File: src/rtl/seg_pkg.sv
// rtl/seg_pkg.sv - shared segment constants, digit decode and converter state type
package seg_pkg;

  localparam logic [6:0] SEG_OFF = 7'h7F;

  // Active-low {a,b,c,d,e,f,g}; non-decimal nibbles go dark
  localparam logic [6:0] SEG_LUT [0:15] = '{
    7'h01, 7'h4F, 7'h12, 7'h06, 7'h4C, 7'h24, 7'h20, 7'h0F,
    7'h00, 7'h04, 7'h7F, 7'h7F, 7'h7F, 7'h7F, 7'h7F, 7'h7F
  };

  typedef enum logic [1:0] {IDLE, CONV, DONE} conv_state_t;

  function automatic logic [6:0] seg_decode(input logic [3:0] nibble);
    return SEG_LUT[nibble];
  endfunction

endpackage

File: src/rtl/seg_scan_driver_bin2bcd.sv
// rtl/seg_scan_driver_bin2bcd.sv - sequential shift-add-3 binary to BCD converter
module bin2bcd_seq
  import seg_pkg::*;
#(
  parameter int BIN_W    = 8,
  parameter int N_DIGITS = 3
) (
  input  logic                  clk,
  input  logic                  rst_n,
  input  logic                  start,
  input  logic [BIN_W-1:0]      bin,
  output logic                  busy,
  output logic                  done,
  output logic [4*N_DIGITS-1:0] bcd
);

  localparam int BCD_W = 4 * N_DIGITS;
  localparam int SR_W  = BCD_W + BIN_W;
  localparam int CNT_W = $clog2(BIN_W + 1);

  conv_state_t      state, state_nxt;
  logic [SR_W-1:0]  sr, sr_nxt, sr_adj;
  logic [CNT_W-1:0] cnt, cnt_nxt;

  always_comb begin
    sr_adj = sr;
    for (int i = 0; i < N_DIGITS; i++) begin
      if (sr[BIN_W+4*i +: 4] >= 4'd5)
        sr_adj[BIN_W+4*i +: 4] = sr[BIN_W+4*i +: 4] + 4'd3;
    end
  end

  // DONE can chain straight into a new conversion so a queued value loses no cycle
  always_comb begin
    state_nxt = state;
    sr_nxt    = sr;
    cnt_nxt   = cnt;
    case (state)
      CONV: begin
        sr_nxt  = {sr_adj[SR_W-2:0], 1'b0};
        cnt_nxt = cnt + 1'b1;
        if (cnt == CNT_W'(BIN_W - 1))
          state_nxt = DONE;
      end
      default: begin
        state_nxt = IDLE;
        if (start) begin
          sr_nxt    = {{BCD_W{1'b0}}, bin};
          cnt_nxt   = '0;
          state_nxt = CONV;
        end
      end
    endcase
  end

  always_ff @(posedge clk) begin
    if (!rst_n) begin
      state <= IDLE;
      sr    <= '0;
      cnt   <= '0;
    end else begin
      state <= state_nxt;
      sr    <= sr_nxt;
      cnt   <= cnt_nxt;
    end
  end

  assign busy = (state != IDLE);
  assign done = (state == DONE);
  assign bcd  = sr[SR_W-1:BIN_W];

endmodule

File: src/rtl/seg_scan_driver.sv
// rtl/seg_scan_driver.sv - N-digit multiplexed 7-segment driver with BCD conversion and blanking
module seg_scan_driver
  import seg_pkg::*;
#(
  parameter int BIN_W    = 8,
  parameter int N_DIGITS = 3,
  parameter int SCAN_DIV = 50000
) (
  input  logic                clk,
  input  logic                rst_n,
  input  logic [BIN_W-1:0]    bin,
  input  logic                load,
  input  logic                blank_lz,
  output logic [6:0]          seg,
  output logic [N_DIGITS-1:0] an,
  output logic [BIN_W-1:0]    leds,
  output logic                busy
);

  localparam int BCD_W = 4 * N_DIGITS;
  localparam int PS_W  = $clog2(SCAN_DIV + 1);
  localparam int IDX_W = $clog2(N_DIGITS + 1);

  if (64'(10) ** N_DIGITS <= (64'(1) << BIN_W) - 64'(1)) begin : g_range_check
    $error("seg_scan_driver: N_DIGITS cannot hold the largest BIN_W value");
  end

  logic               conv_busy, conv_done, start;
  logic [BIN_W-1:0]   start_bin, conv_bin, pend_bin;
  logic               pend;
  logic [BCD_W-1:0]   conv_bcd, disp_bcd;
  logic [PS_W-1:0]    ps;
  logic [IDX_W-1:0]   idx;
  logic [N_DIGITS-1:0] blank;
  logic               hi_zero;
  logic [3:0]         cur_digit;

  bin2bcd_seq #(.BIN_W(BIN_W), .N_DIGITS(N_DIGITS)) u_conv (
    .clk   (clk),
    .rst_n (rst_n),
    .start (start),
    .bin   (start_bin),
    .busy  (conv_busy),
    .done  (conv_done),
    .bcd   (conv_bcd)
  );

  // A load arriving in the DONE cycle parks in pending and is picked up from IDLE
  always_comb begin
    start     = 1'b0;
    start_bin = bin;
    if (!conv_busy) begin
      start     = load | pend;
      start_bin = load ? bin : pend_bin;
    end else if (conv_done) begin
      start     = pend;
      start_bin = pend_bin;
    end
  end

  always_ff @(posedge clk) begin
    if (!rst_n) begin
      pend     <= 1'b0;
      pend_bin <= '0;
      conv_bin <= '0;
      disp_bcd <= '0;
      leds     <= '0;
    end else begin
      if (load && conv_busy) begin
        pend     <= 1'b1;
        pend_bin <= bin;
      end else if (start) begin
        pend <= 1'b0;
      end
      if (start)
        conv_bin <= start_bin;
      if (conv_done) begin
        disp_bcd <= conv_bcd;
        leds     <= conv_bin;
      end
    end
  end

  always_ff @(posedge clk) begin
    if (!rst_n) begin
      ps  <= '0;
      idx <= '0;
    end else if (ps == PS_W'(SCAN_DIV - 1)) begin
      ps  <= '0;
      idx <= (idx == IDX_W'(N_DIGITS - 1)) ? '0 : idx + 1'b1;
    end else begin
      ps <= ps + 1'b1;
    end
  end

  always_comb begin
    blank   = '0;
    hi_zero = 1'b1;
    for (int i = N_DIGITS - 1; i > 0; i--) begin
      hi_zero  = hi_zero & (disp_bcd[4*i +: 4] == 4'd0);
      blank[i] = blank_lz & hi_zero;
    end
  end

  assign cur_digit = disp_bcd[4*int'(idx) +: 4];

  always_ff @(posedge clk) begin
    if (!rst_n) begin
      seg <= SEG_OFF;
      an  <= '1;
    end else begin
      seg <= blank[idx] ? SEG_OFF : seg_decode(cur_digit);
      an  <= ~(N_DIGITS'(1) << idx);
    end
  end

  assign busy = conv_busy;

endmodule
File: config.mk
export PLATFORM = asap7
export DESIGN_NAME = seg_scan_driver
export DESIGN_NICKNAME = d
export VERILOG_FILES = /design/src/rtl/seg_pkg.sv /design/src/rtl/seg_scan_driver_bin2bcd.sv /design/src/rtl/seg_scan_driver.sv
export SDC_FILE = /design/constraint.sdc
export NUM_CORES = 1
export LEC_CHECK = 0
export ABC_CLOCK_PERIOD_IN_PS = 975
export BUFFER_PORTS_ARGS = -buffer_cell BUFx4_ASAP7_75t_R
export CAP_MARGIN = 20
export CORE_MARGIN = 2
export CORE_UTILIZATION = 50
export CORNER = TC
export DETAILED_ROUTE_END_ITERATION = 8
export PLACE_DENSITY = 0.72
export SLEW_MARGIN = 20
export SYNTH_ARGS = -nofsm -noshare
export SYNTH_HDL_FRONTEND = slang
export SYNTH_SLANG_ARGS = --single-unit
File: constraint.sdc
# times in ps, capacitances in fF
create_clock -name clk -period 975 [get_ports clk]
set_clock_uncertainty 15 [all_clocks]
set_input_delay 195 -clock clk [delete_from_list [all_inputs] [get_ports clk]]
set_output_delay 195 -clock clk [all_outputs]
set_load 2 [all_outputs]
==> results of run 1 <==
-- cell families after synthesis --
group / count (synthesis) / synth area share
buf+inv: 91 / 0.07843
simple gates: 165 / 0.2425
flops: 91 / 0.4248
xor+xnor: 6 / 0.01541
compound gates: 126 / 0.2388
-- per-layer routing --
layer,share of wire,wire length [um]
M7,0,0
M6,0,0
M5,0.030,31
M4,0.068,71
M3,0.47,486
M2,0.43,450
-- final timing paths --
check / from / endpoint / slack (ps) / cells after the start
hold / removal: u_conv.sr[7] / u_conv.sr[8] / 50 / 2
setup / recovery: u_conv.state[1] / busy / 503 / 2
hold reg to reg: u_conv.sr[7] / u_conv.sr[8] / 50 / 2
setup reg to reg: u_conv.state[1] / u_conv.sr[11] / 548 / 6
-- layout make-up --
type                       count  area share
clock buffer                  16     0.02569
inverter                      62     0.04015
timing repair buffer          31     0.04749
sequential                    91      0.3928
multi-input combinational    297      0.4593
tap                           80     0.03453
-- through the flow --
| step | power, mW | hold WS (ps) |
|---|---|---|
| 6_report | 0.2027 | 50.00 |
| 5_1_grt | 0.2083 | 51.70 |
| 4_1_cts | 0.2035 | 49.52 |
| 3_5_place_dp | 0.1417 | 49.70 |
| 3_3_place_gp | 0.1415 | 50.23 |
| 2_1_floorplan | 0.1384 | 46.89 |
-- Yosys cell counts (6+ instances only) --
| library cell | number |
|---|---|
| OA21x2 | 20 |
| DFFHQNx1 | 91 |
| NOR2x1 | 19 |
| OA211x2 | 38 |
| AND3x1 | 17 |
| AND2x2 | 20 |
| OR3x1 | 27 |
| AO21x1 | 24 |
| OR4x1 | 8 |
| BUFx2 | 28 |
| OR2x2 | 6 |
| NAND2x1 | 47 |
| INVx1 | 62 |
| AND3x2 | 9 |
| AOI21x1 | 6 |
| AO32x1 | 15 |
-- sequential cells by signal, summed over array words and instances, names as in the netlist, 3 cells and up --
register    flops
leds            8
conv_bin        8
disp_bcd       12
u_conv.sr      20
an              3
seg             7
u_conv.cnt      4
pend_bin        8
ps             16
-- worst max-delay path, stage by stage, from the launching register on --
cell	delay, ps
DFFHQNx1	112
NAND2x1	46
BUFx4	37
-- power breakdown --
part / internal (mW) / switching [mW]
clock: 0.0303 / 0.0351
sequential: 0.114 / 0.00279
combinational: 0.00957 / 0.0107
==> results.tsv, run 1 <==
stage	metric	value	unit
outcome	status	finished, final reports clean	
global_route	GR M3 Demand/Resource	0.1038	
clock_tree	clk sinks	91	
logic_synthesis	Yosys cell types	33	
logic_synthesis	mean post-synth cell area	0.1304	um2
die	row cnt	40	
timing	RSZ-0062 raised after global routing	no	
drt	vias per cell	7.203	
critical_path	Crit path required time	765	ps
global_route	gr busiest metal	M2	
logic_synthesis	dominant cells by area after synthesis	DFFHQNx1 (42%), OA211x2 (7.1%), NAND2x1 (6.6%)	
finish	Reg area	26.54	um2
pwr	Worst VDD drop	1.450	mV
pwr	PwrDens	3001	mW/mm2
timing	post-route clock period utilization	0.4843	
logic_synthesis	Post-Syn Area	62.46	um2
placement	DP Worst Slack	435.7	ps
global_route	M4 usage	0.01337	
logic_synthesis	Post-synth ARST share	0	
finish	area of the multi-input gates	31.03	um2
placement	placed inst area	65.67	um2
flow_run	Max Cap Viol	0	
timing	max-slew violation count	0	
global_route	pin count of the biggest net entering global routing	68	
global_route	global-route wire length before repair	1729	um
finish	Final Cell Area	67.55	um2
die	io pins	31	
clock_tree	TritonCTS clock tree	done	
logic_synthesis	Synth Instances	479	
global_route	overall routing resource usage	0.05579	
clock_tree	setup bufs post-CTS	0	
drt	drt wl/cell	1.801	um
logic_synthesis	post-synth top area share	0.4248	
finish	fill count	601	
timing	Min Clock Period, post-route	472.2	ps
clock_tree	TritonCTS buffer count	9	
timing	setup violators final	0	
logic_synthesis	Synth area leader	DFFHQNx1	
critical_path	Worst Path Max Fanout	20	
finish	fraction of layout cells with a size suffix above 1	0.3119	
placement	HPWL after detailed placement	732.3	um
clock_tree	later-pin clock latency in the skew report	65	ps
clock_tree	H-Tree Level Count	3	
clock_tree	clock-pin slew on the worst setup and hold paths	25	ps
drt	vias	4156	
clock_tree	# hold bufs at CTS	0	
die	initial core utilization	0.5199	
finish	NumNets Final	504	
finish	diode count	0	
drt	drt drc	0	
logic_synthesis	Synth Warn #	1	
critical_path	Setup crit start kind	flop	
logic_synthesis	main flop type after synthesis	DFFHQNx1	
logic_synthesis	post-synthesis net count	491	
clock_tree	clock buffer depth	2	
timing	setup tns final	0	ps
clock_tree	clock root buffer	BUFx4	
die	chip width	15.18	um
timing	Peak Freq	2118	MHz
die	die height	15.18	um
clock_tree	PostCTS Resize Cnt	0	
logic_synthesis	register area share after synthesis	0.4248	
placement	IO Port Bufs	30	
finish	most common cell after layout, fill and taps aside	DFFHQNx1	
drt	first-pass iteration count of the detailed router	2	
finish	Core Util, Final	0.5623	
logic_synthesis	FF+latch count, synth	91	
critical_path	crit path kind	flop to output pin	
timing	Hold Fails Final Rpt	0	
critical_path	crit end category	output pin	
finish	commonest non-fill, non-tap cells in the layout	DFFHQNx1 (91), INVx1 (62), NAND2x1 (47), BUFx4 (39), OA211x2 (38)	
global_route	global route overflow	0	
pwr	leakage	63.26	nW
timing	Worst-Margin Slew	155.6	ps
finish	area delta synth->final	8.146	%
placement	Placed Cells	560	
timing	Max-slew headroom	0.5138	
die	die area	230.3	um2
global_route	M2 Usage GRT	0.1343	
die	core area	120.1	um2
finish	final non-filler cell total	577	
drt	1st-iter DRT viols	129	
drt	Post-Route WL	1039	um
global_route	vias in the first global route	3730	
worst_hold_path	Hold Crit Class	flop to flop	
critical_path	crit path DAT	262	ps
placement	Placer Congestion	0.5258	
drt	Antenna Nets Post-Route	0	
timing	final worst slack	502.8	ps
Power figures use the tool's default switching activity.
==> run 2: changes to the inputs <==
ABC_CLOCK_PERIOD_IN_PS = 490   (was 975)
clock period = 490 ps   (was 975 ps; I/O delays follow)
==> results.tsv, run 2 (synthesis results as in run 1) <==
stage	metric	value	unit	change
finish	Biggest register	u_conv.sr		
die	chip width	15.18	um	unchanged
drt	Post-Route WL	1023	um	-1.5%
critical_path	crit end category	flop		
critical_path	CP Cell Sequence	INVx1, AND2x2, NOR2x1, AO32x1, AO32x1		
die	die area	230.3	um2	unchanged
timing	RSZ-0062 raised after global routing	no		
clock_tree	clock root buffer	BUFx4		
critical_path	Worst Setup EP	u_conv.sr[11]		
clock_tree	# hold bufs at CTS	0		unchanged
die	row cnt	40		unchanged
timing	Hold Fails Final Rpt	0		unchanged
drt	drt drc	0		unchanged
global_route	pin count of the biggest net entering global routing	68		unchanged
pwr	PwrDens	5951	mW/mm2	+98%
finish	diode count	0		unchanged
die	io pins	31		unchanged
timing	post-route clock period utilization	0.7414		
finish	number of flip-flops under the largest register name	20		unchanged
outcome	status	finished, final reports clean		
clock_tree	clock buffer depth	2		unchanged
clock_tree	setup bufs post-CTS	0		unchanged
clock_tree	clk sinks	91		unchanged
die	initial core utilization	0.5199		unchanged
drt	1st-iter DRT viols	99		-23%
timing	Worst-Margin Slew	140.6	ps	-14.95 ps
pwr	Worst VDD drop	3.168	mV	+120%
finish	area delta synth->final	8.146	%	unchanged
critical_path	R2R cell count	5		-1
drt	vias	4129		-0.65%
worst_hold_path	Hold Crit Class	flop to flop		
placement	HPWL after detailed placement	725	um	-1.0%
critical_path	Setup crit start kind	flop		
timing	Min Hold Slack	44.54	ps	-5.459 ps
global_route	global route overflow	0		unchanged
clock_tree	clock-pin slew on the worst setup and hold paths	28	ps	+3 ps
critical_path	crit path launch	u_conv.state[0]		
critical_path	crit path DAT	411	ps	+149 ps
critical_path	setup slack, reg-to-reg	127	ps	-421 ps
critical_path	most frequent CP cell	AO32x1		
finish	most common cell after layout, fill and taps aside	DFFHQNx1		
critical_path	crit path kind	flop to flop		
global_route	global-route wire length before repair	1682	um	-2.7%
placement	IO Port Bufs	30		unchanged
clock_tree	later-pin clock latency in the skew report	66	ps	+2 ps
timing	setup tns final	0	ps	unchanged
critical_path	reg-to-reg startpoint	u_conv.state[0]		
drt	Antenna Nets Post-Route	0		unchanged
finish	fill count	599		-0.33%
timing	Min Clock Period, post-route	363.3	ps	
finish	biggest regs	u_conv.sr (20), ps (16), disp_bcd (12)		
drt	drt wl/cell	1.770	um	-1.7%
flow_run	Max Cap Viol	0		unchanged
pwr	overall power	0.4020	mW	+98%
finish	fraction of layout cells with a size suffix above 1	0.3133		+0.001382
critical_path	Largest stage delay, worst path	80	ps	-32 ps
finish	area of the multi-input gates	31.03	um2	unchanged
timing	Peak Freq	2753	MHz	
timing	Max-slew headroom	0.5605		+0.04672
pwr	leakage	63.37	nW	+0.18%
finish	NumNets Final	505		+0.20%
critical_path	slowest library cell on the worst path	DFFHQNx1		
timing	max-slew violation count	0		unchanged
finish	commonest non-fill, non-tap cells in the layout	DFFHQNx1 (91), INVx1 (62), NAND2x1 (47), BUFx4 (39), OA211x2 (38)		
global_route	vias in the first global route	3680		-1.3%
clock_tree	TritonCTS buffer count	9		unchanged
finish	Core Util, Final	0.5623		unchanged
critical_path	Crit path required time	538	ps	-227 ps
global_route	overall routing resource usage	0.05479		-0.0009936
clock_tree	TritonCTS clock tree	done		
finish	Reg area	26.54	um2	unchanged
critical_path	Worst Path Max Fanout	18		-10%
critical_path	R2R Path End	u_conv.sr[11]		
clock_tree	PostCTS Resize Cnt	0		unchanged
die	die height	15.18	um	unchanged
clock_tree	H-Tree Level Count	3		unchanged
placement	Placer Congestion	0.5685		+8.1%
drt	vias per cell	7.144		-0.82%
drt	first-pass iteration count of the detailed router	3		+1
timing	setup violators final	0		unchanged
die	core area	120.1	um2	unchanged
## run 2: where the power goes
group	total [mW]	internal, mW	switching [mW]
sequential	0.232	0.227	0.00546
combinational	0.0402	0.0188	0.0213
clock	0.129	0.0523	0.0771
## run 2: layout make-up
| class | count | area share |
|---|---|---|
| clock buffer | 12 | 0.01943 |
| clock inverter | 4 | 0.005828 |
| inverter | 62 | 0.04015 |
| multi-input combinational | 297 | 0.4593 |
| sequential | 91 | 0.3928 |
| tap | 80 | 0.03453 |
| timing repair buffer | 32 | 0.04792 |
## run 2: worst min-delay path by stage
stage,from,end,slack (ps),cells after the start
after floorplan,u_conv.sr[7],u_conv.sr[8],47,2
after global placement,u_conv.sr[7],u_conv.sr[8],50,2
after detailed placement,u_conv.sr[7],u_conv.sr[8],50,2
after CTS,u_conv.sr[7],u_conv.sr[8],44,2
after global routing,u_conv.sr[7],u_conv.sr[8],47,2
final,u_conv.sr[7],u_conv.sr[8],45,2
## run 2: worst max-delay path: cells and delay by family (launching register included)
kind	cells	cell delay, ps
AOI/OAI and AO/OA	2	79
buffers and inverters	1	75
DFF	1	80
and+or+nand+nor	2	105
## run 2: layer usage
layer | wire length [um] | global-route usage
M2 | 450 | 0.1299
M3 | 473 | 0.1005
M4 | 67 | 0.01749
M5 | 32 | 0.02038
M6 | 0 | 0
M7 | 0 | 0
## run 2: stage by stage
step / setup slack, ps / instance area (um2) / cells
CTS: 132.8 / 67.55 / 578
detailed placement: 133.5 / 65.84 / 562
global placement: 135.1 / 65.84 / 562
floorplan: 170.5 / 62.46 / 479
finish: 126.7 / 67.55 / 578
global route: 121.1 / 67.55 / 578
==> run 3: changes to the inputs <==
ABC_CLOCK_PERIOD_IN_PS = 330   (was 490)
PLACE_DENSITY = 0.74   (was 0.72)
clock period = 330 ps   (was 490 ps; I/O delays follow)
==> results.tsv, run 3 (synthesis results as in run 1) <==
stage	metric	value	unit	change
pwr	Seq pwr share	0.514		-0.064
critical_path	CP bufs+invs	0		-1
timing	post-route clock period utilization	0.9838		+0.2424
clock_tree	TritonCTS clock tree	done		
timing	max-slew violation count	0		unchanged
finish	fill count	577		-3.7%
global_route	vias in the first global route	3751		+1.9%
die	io pins	31		unchanged
clock_tree	clock buffer depth	2		unchanged
worst_hold_path	min-delay src	rst_n		
finish	Biggest register	u_conv.sr		
drt	vias per cell	7.007		-1.9%
timing	Hold Fails Final Rpt	0		unchanged
timing	Peak Freq	3080	MHz	+12%
timing	setup tns final	0	ps	unchanged
critical_path	crit path DAT	376	ps	-35 ps
finish	NumNets Final	516		+2.2%
drt	drt wl/cell	1.778	um	+0.43%
timing	Min Hold Slack	11.48	ps	-33.06 ps
pwr	Worst VDD drop	5.516	mV	+74%
clock_tree	PostCTS Resize Cnt	0		unchanged
timing	Min Clock Period, post-route	324.7	ps	-38.62 ps
pwr	combinational cell fraction of total power	0.095		-0.005
clock_tree	later-pin clock latency in the skew report	66	ps	about the same
critical_path	R2R cell count	5		unchanged
die	die area	230.3	um2	unchanged
pwr	Sw Pwr	0.1604	mW	+54%
timing	Worst-Margin Slew	140.8	ps	+0.1237 ps
critical_path	slowest library cell on the worst path	DFFHQNx1		
global_route	overall routing resource usage	0.05543		+0.0006357
pwr	leakage	66.59	nW	+5.1%
placement	Placer Congestion	0.5630		-0.97%
drt	drt drc	0		unchanged
pwr	PwrDens	9608	mW/mm2	+61%
die	chip width	15.18	um	unchanged
critical_path	most frequent CP cell	OR5x1		
placement	HPWL after detailed placement	770.1	um	+6.2%
drt	Antenna Nets Post-Route	0		unchanged
placement	DP Worst Slack	11.24	ps	-122.3 ps
clock_tree	setup bufs post-CTS	0		unchanged
finish	area delta synth->final	11.34	%	
critical_path	crit end category	flop		
drt	first-pass iteration count of the detailed router	4		+1
finish	commonest non-fill, non-tap cells in the layout	DFFHQNx1 (91), INVx1 (62), NAND2x1 (47), BUFx4 (39), OA211x2 (38)		
critical_path	crit path kind	flop to flop		
drt	Post-Route WL	1047	um	+2.3%
critical_path	setup slack, reg-to-reg	5	ps	-121 ps
pwr	overall power	0.6682	mW	+66%
clock_tree	clock-pin slew on the worst setup and hold paths	30	ps	about the same
worst_hold_path	hold depth	2		unchanged
critical_path	CP top delay family	simple AND/OR/NAND/NOR gates		
timing	Max-slew headroom	0.5601		about the same
critical_path	Crit path required time	381	ps	-156 ps
clock_tree	TritonCTS buffer count	9		unchanged
critical_path	Setup crit start kind	flop		
finish	biggest regs	u_conv.sr (20), ps (16), disp_bcd (12)		
finish	number of flip-flops under the largest register name	20		unchanged
drt	vias	4127		-0.048%
timing	final worst slack	5.344	ps	-121.4 ps
global_route	global route overflow	0		unchanged
outcome	status	finished, final reports clean		
die	initial core utilization	0.5199		unchanged
critical_path	reg-to-reg startpoint	ps[2]		
drt	1st-iter DRT viols	114		+15%
placement	IO Port Bufs	30		unchanged
clock_tree	clk sinks	91		unchanged
flow_run	Max Cap Viol	0		unchanged
critical_path	Worst Path Max Fanout	11		-7
global_route	pin count of the biggest net entering global routing	60		-12%
clock_tree	# hold bufs at CTS	0		unchanged
worst_hold_path	Hold EP	ps[1]		
critical_path	Largest stage delay, worst path	65	ps	-15 ps
worst_hold_path	Hold Crit Class	input port to flop		
clock_tree	clock root buffer	BUFx4		
die	core area	120.1	um2	unchanged
pwr	clock share of power	0.390		+0.068
clock_tree	H-Tree Level Count	3		unchanged
pwr	Cell Int Power	0.5077	mW	+70%
die	die height	15.18	um	unchanged
finish	most common cell after layout, fill and taps aside	DFFHQNx1		
die	row cnt	40		unchanged
timing	RSZ-0062 raised after global routing	no		
critical_path	CP Cell Sequence	OR4x2, OR5x1, OR5x1, AND2x2, OA211x2		
critical_path	R2R Path End	ps[13]		
finish	fraction of layout cells with a size suffix above 1	0.3281		+0.01484
finish	diode count	0		unchanged
timing	setup violators final	0		unchanged
pwr	sw frac	0.2401		-0.01849
global_route	global-route wire length before repair	1715	um	+2.0%
-- run 3: cell count changes in the layout (fill, tap and decap cells not counted), sizes merged --
cell,previous run,this run
CKINVDC,0,1
BUF,44,56
INV,66,64
-- run 3: area by class of cell --
| class | count | area, um2 | area share |
|---|---|---|---|
| clock buffers | 13 | 2.202 | 0.03166 |
| well taps | 80 | 2.333 | 0.03354 |
| repair buffers | 43 | 4.199 | 0.06038 |
| multi-input cells | 297 | 31.03 | 0.4461 |
| inverters | 62 | 2.712 | 0.03899 |
| flip-flops and latches | 91 | 26.54 | 0.3816 |
| clock inverters | 3 | 0.5395 | 0.007757 |
-- run 3: per-stage QoR --
| step | cell area [um2] | instances | util |
|---|---|---|---|
| after floorplan | 62.46 | 479 | - |
| after global placement | 66.81 | 573 | 0.5561 |
| after detailed placement | 66.81 | 573 | 0.5561 |
| after CTS | 69.55 | 589 | 0.5789 |
| after global routing | 69.55 | 589 | 0.5789 |
| final | 69.55 | 589 | 0.5789 |
-- run 3: how the worst max path moves through the flow --
stage | from | endpoint | slack (ps) | cells after the start
2_1_floorplan | ps[0] | ps[15] | 10 | 6
3_3_place_gp | ps[2] | ps[13] | 16 | 5
3_5_place_dp | ps[2] | ps[13] | 11 | 5
4_1_cts | ps[2] | ps[13] | 9 | 5
5_1_grt | ps[2] | ps[13] | 0.3 | 5
6_report | ps[2] | ps[13] | 5 | 5
-- run 3: power by group through the flow --
stage	sequential [mW]	combinational [mW]	clock, mW
after global routing	0.344	0.0668	0.274
after global placement	0.358	0.0630	0
after CTS	0.344	0.0638	0.264
after detailed placement	0.358	0.0636	0
after floorplan	0.358	0.0510	0
final	0.344	0.0637	0.261
-- run 3: routing by layer --
layer  GRT usage  up-vias  wire (um)  share of wire
M5       0.01577        0         25          0.024
M3        0.1095      182        513           0.49
M1             -     1709          -              -
M2        0.1281     2207        442           0.42
M4       0.01595       29         66          0.063
M6             0        0          0              0
M7             0        -          0              0
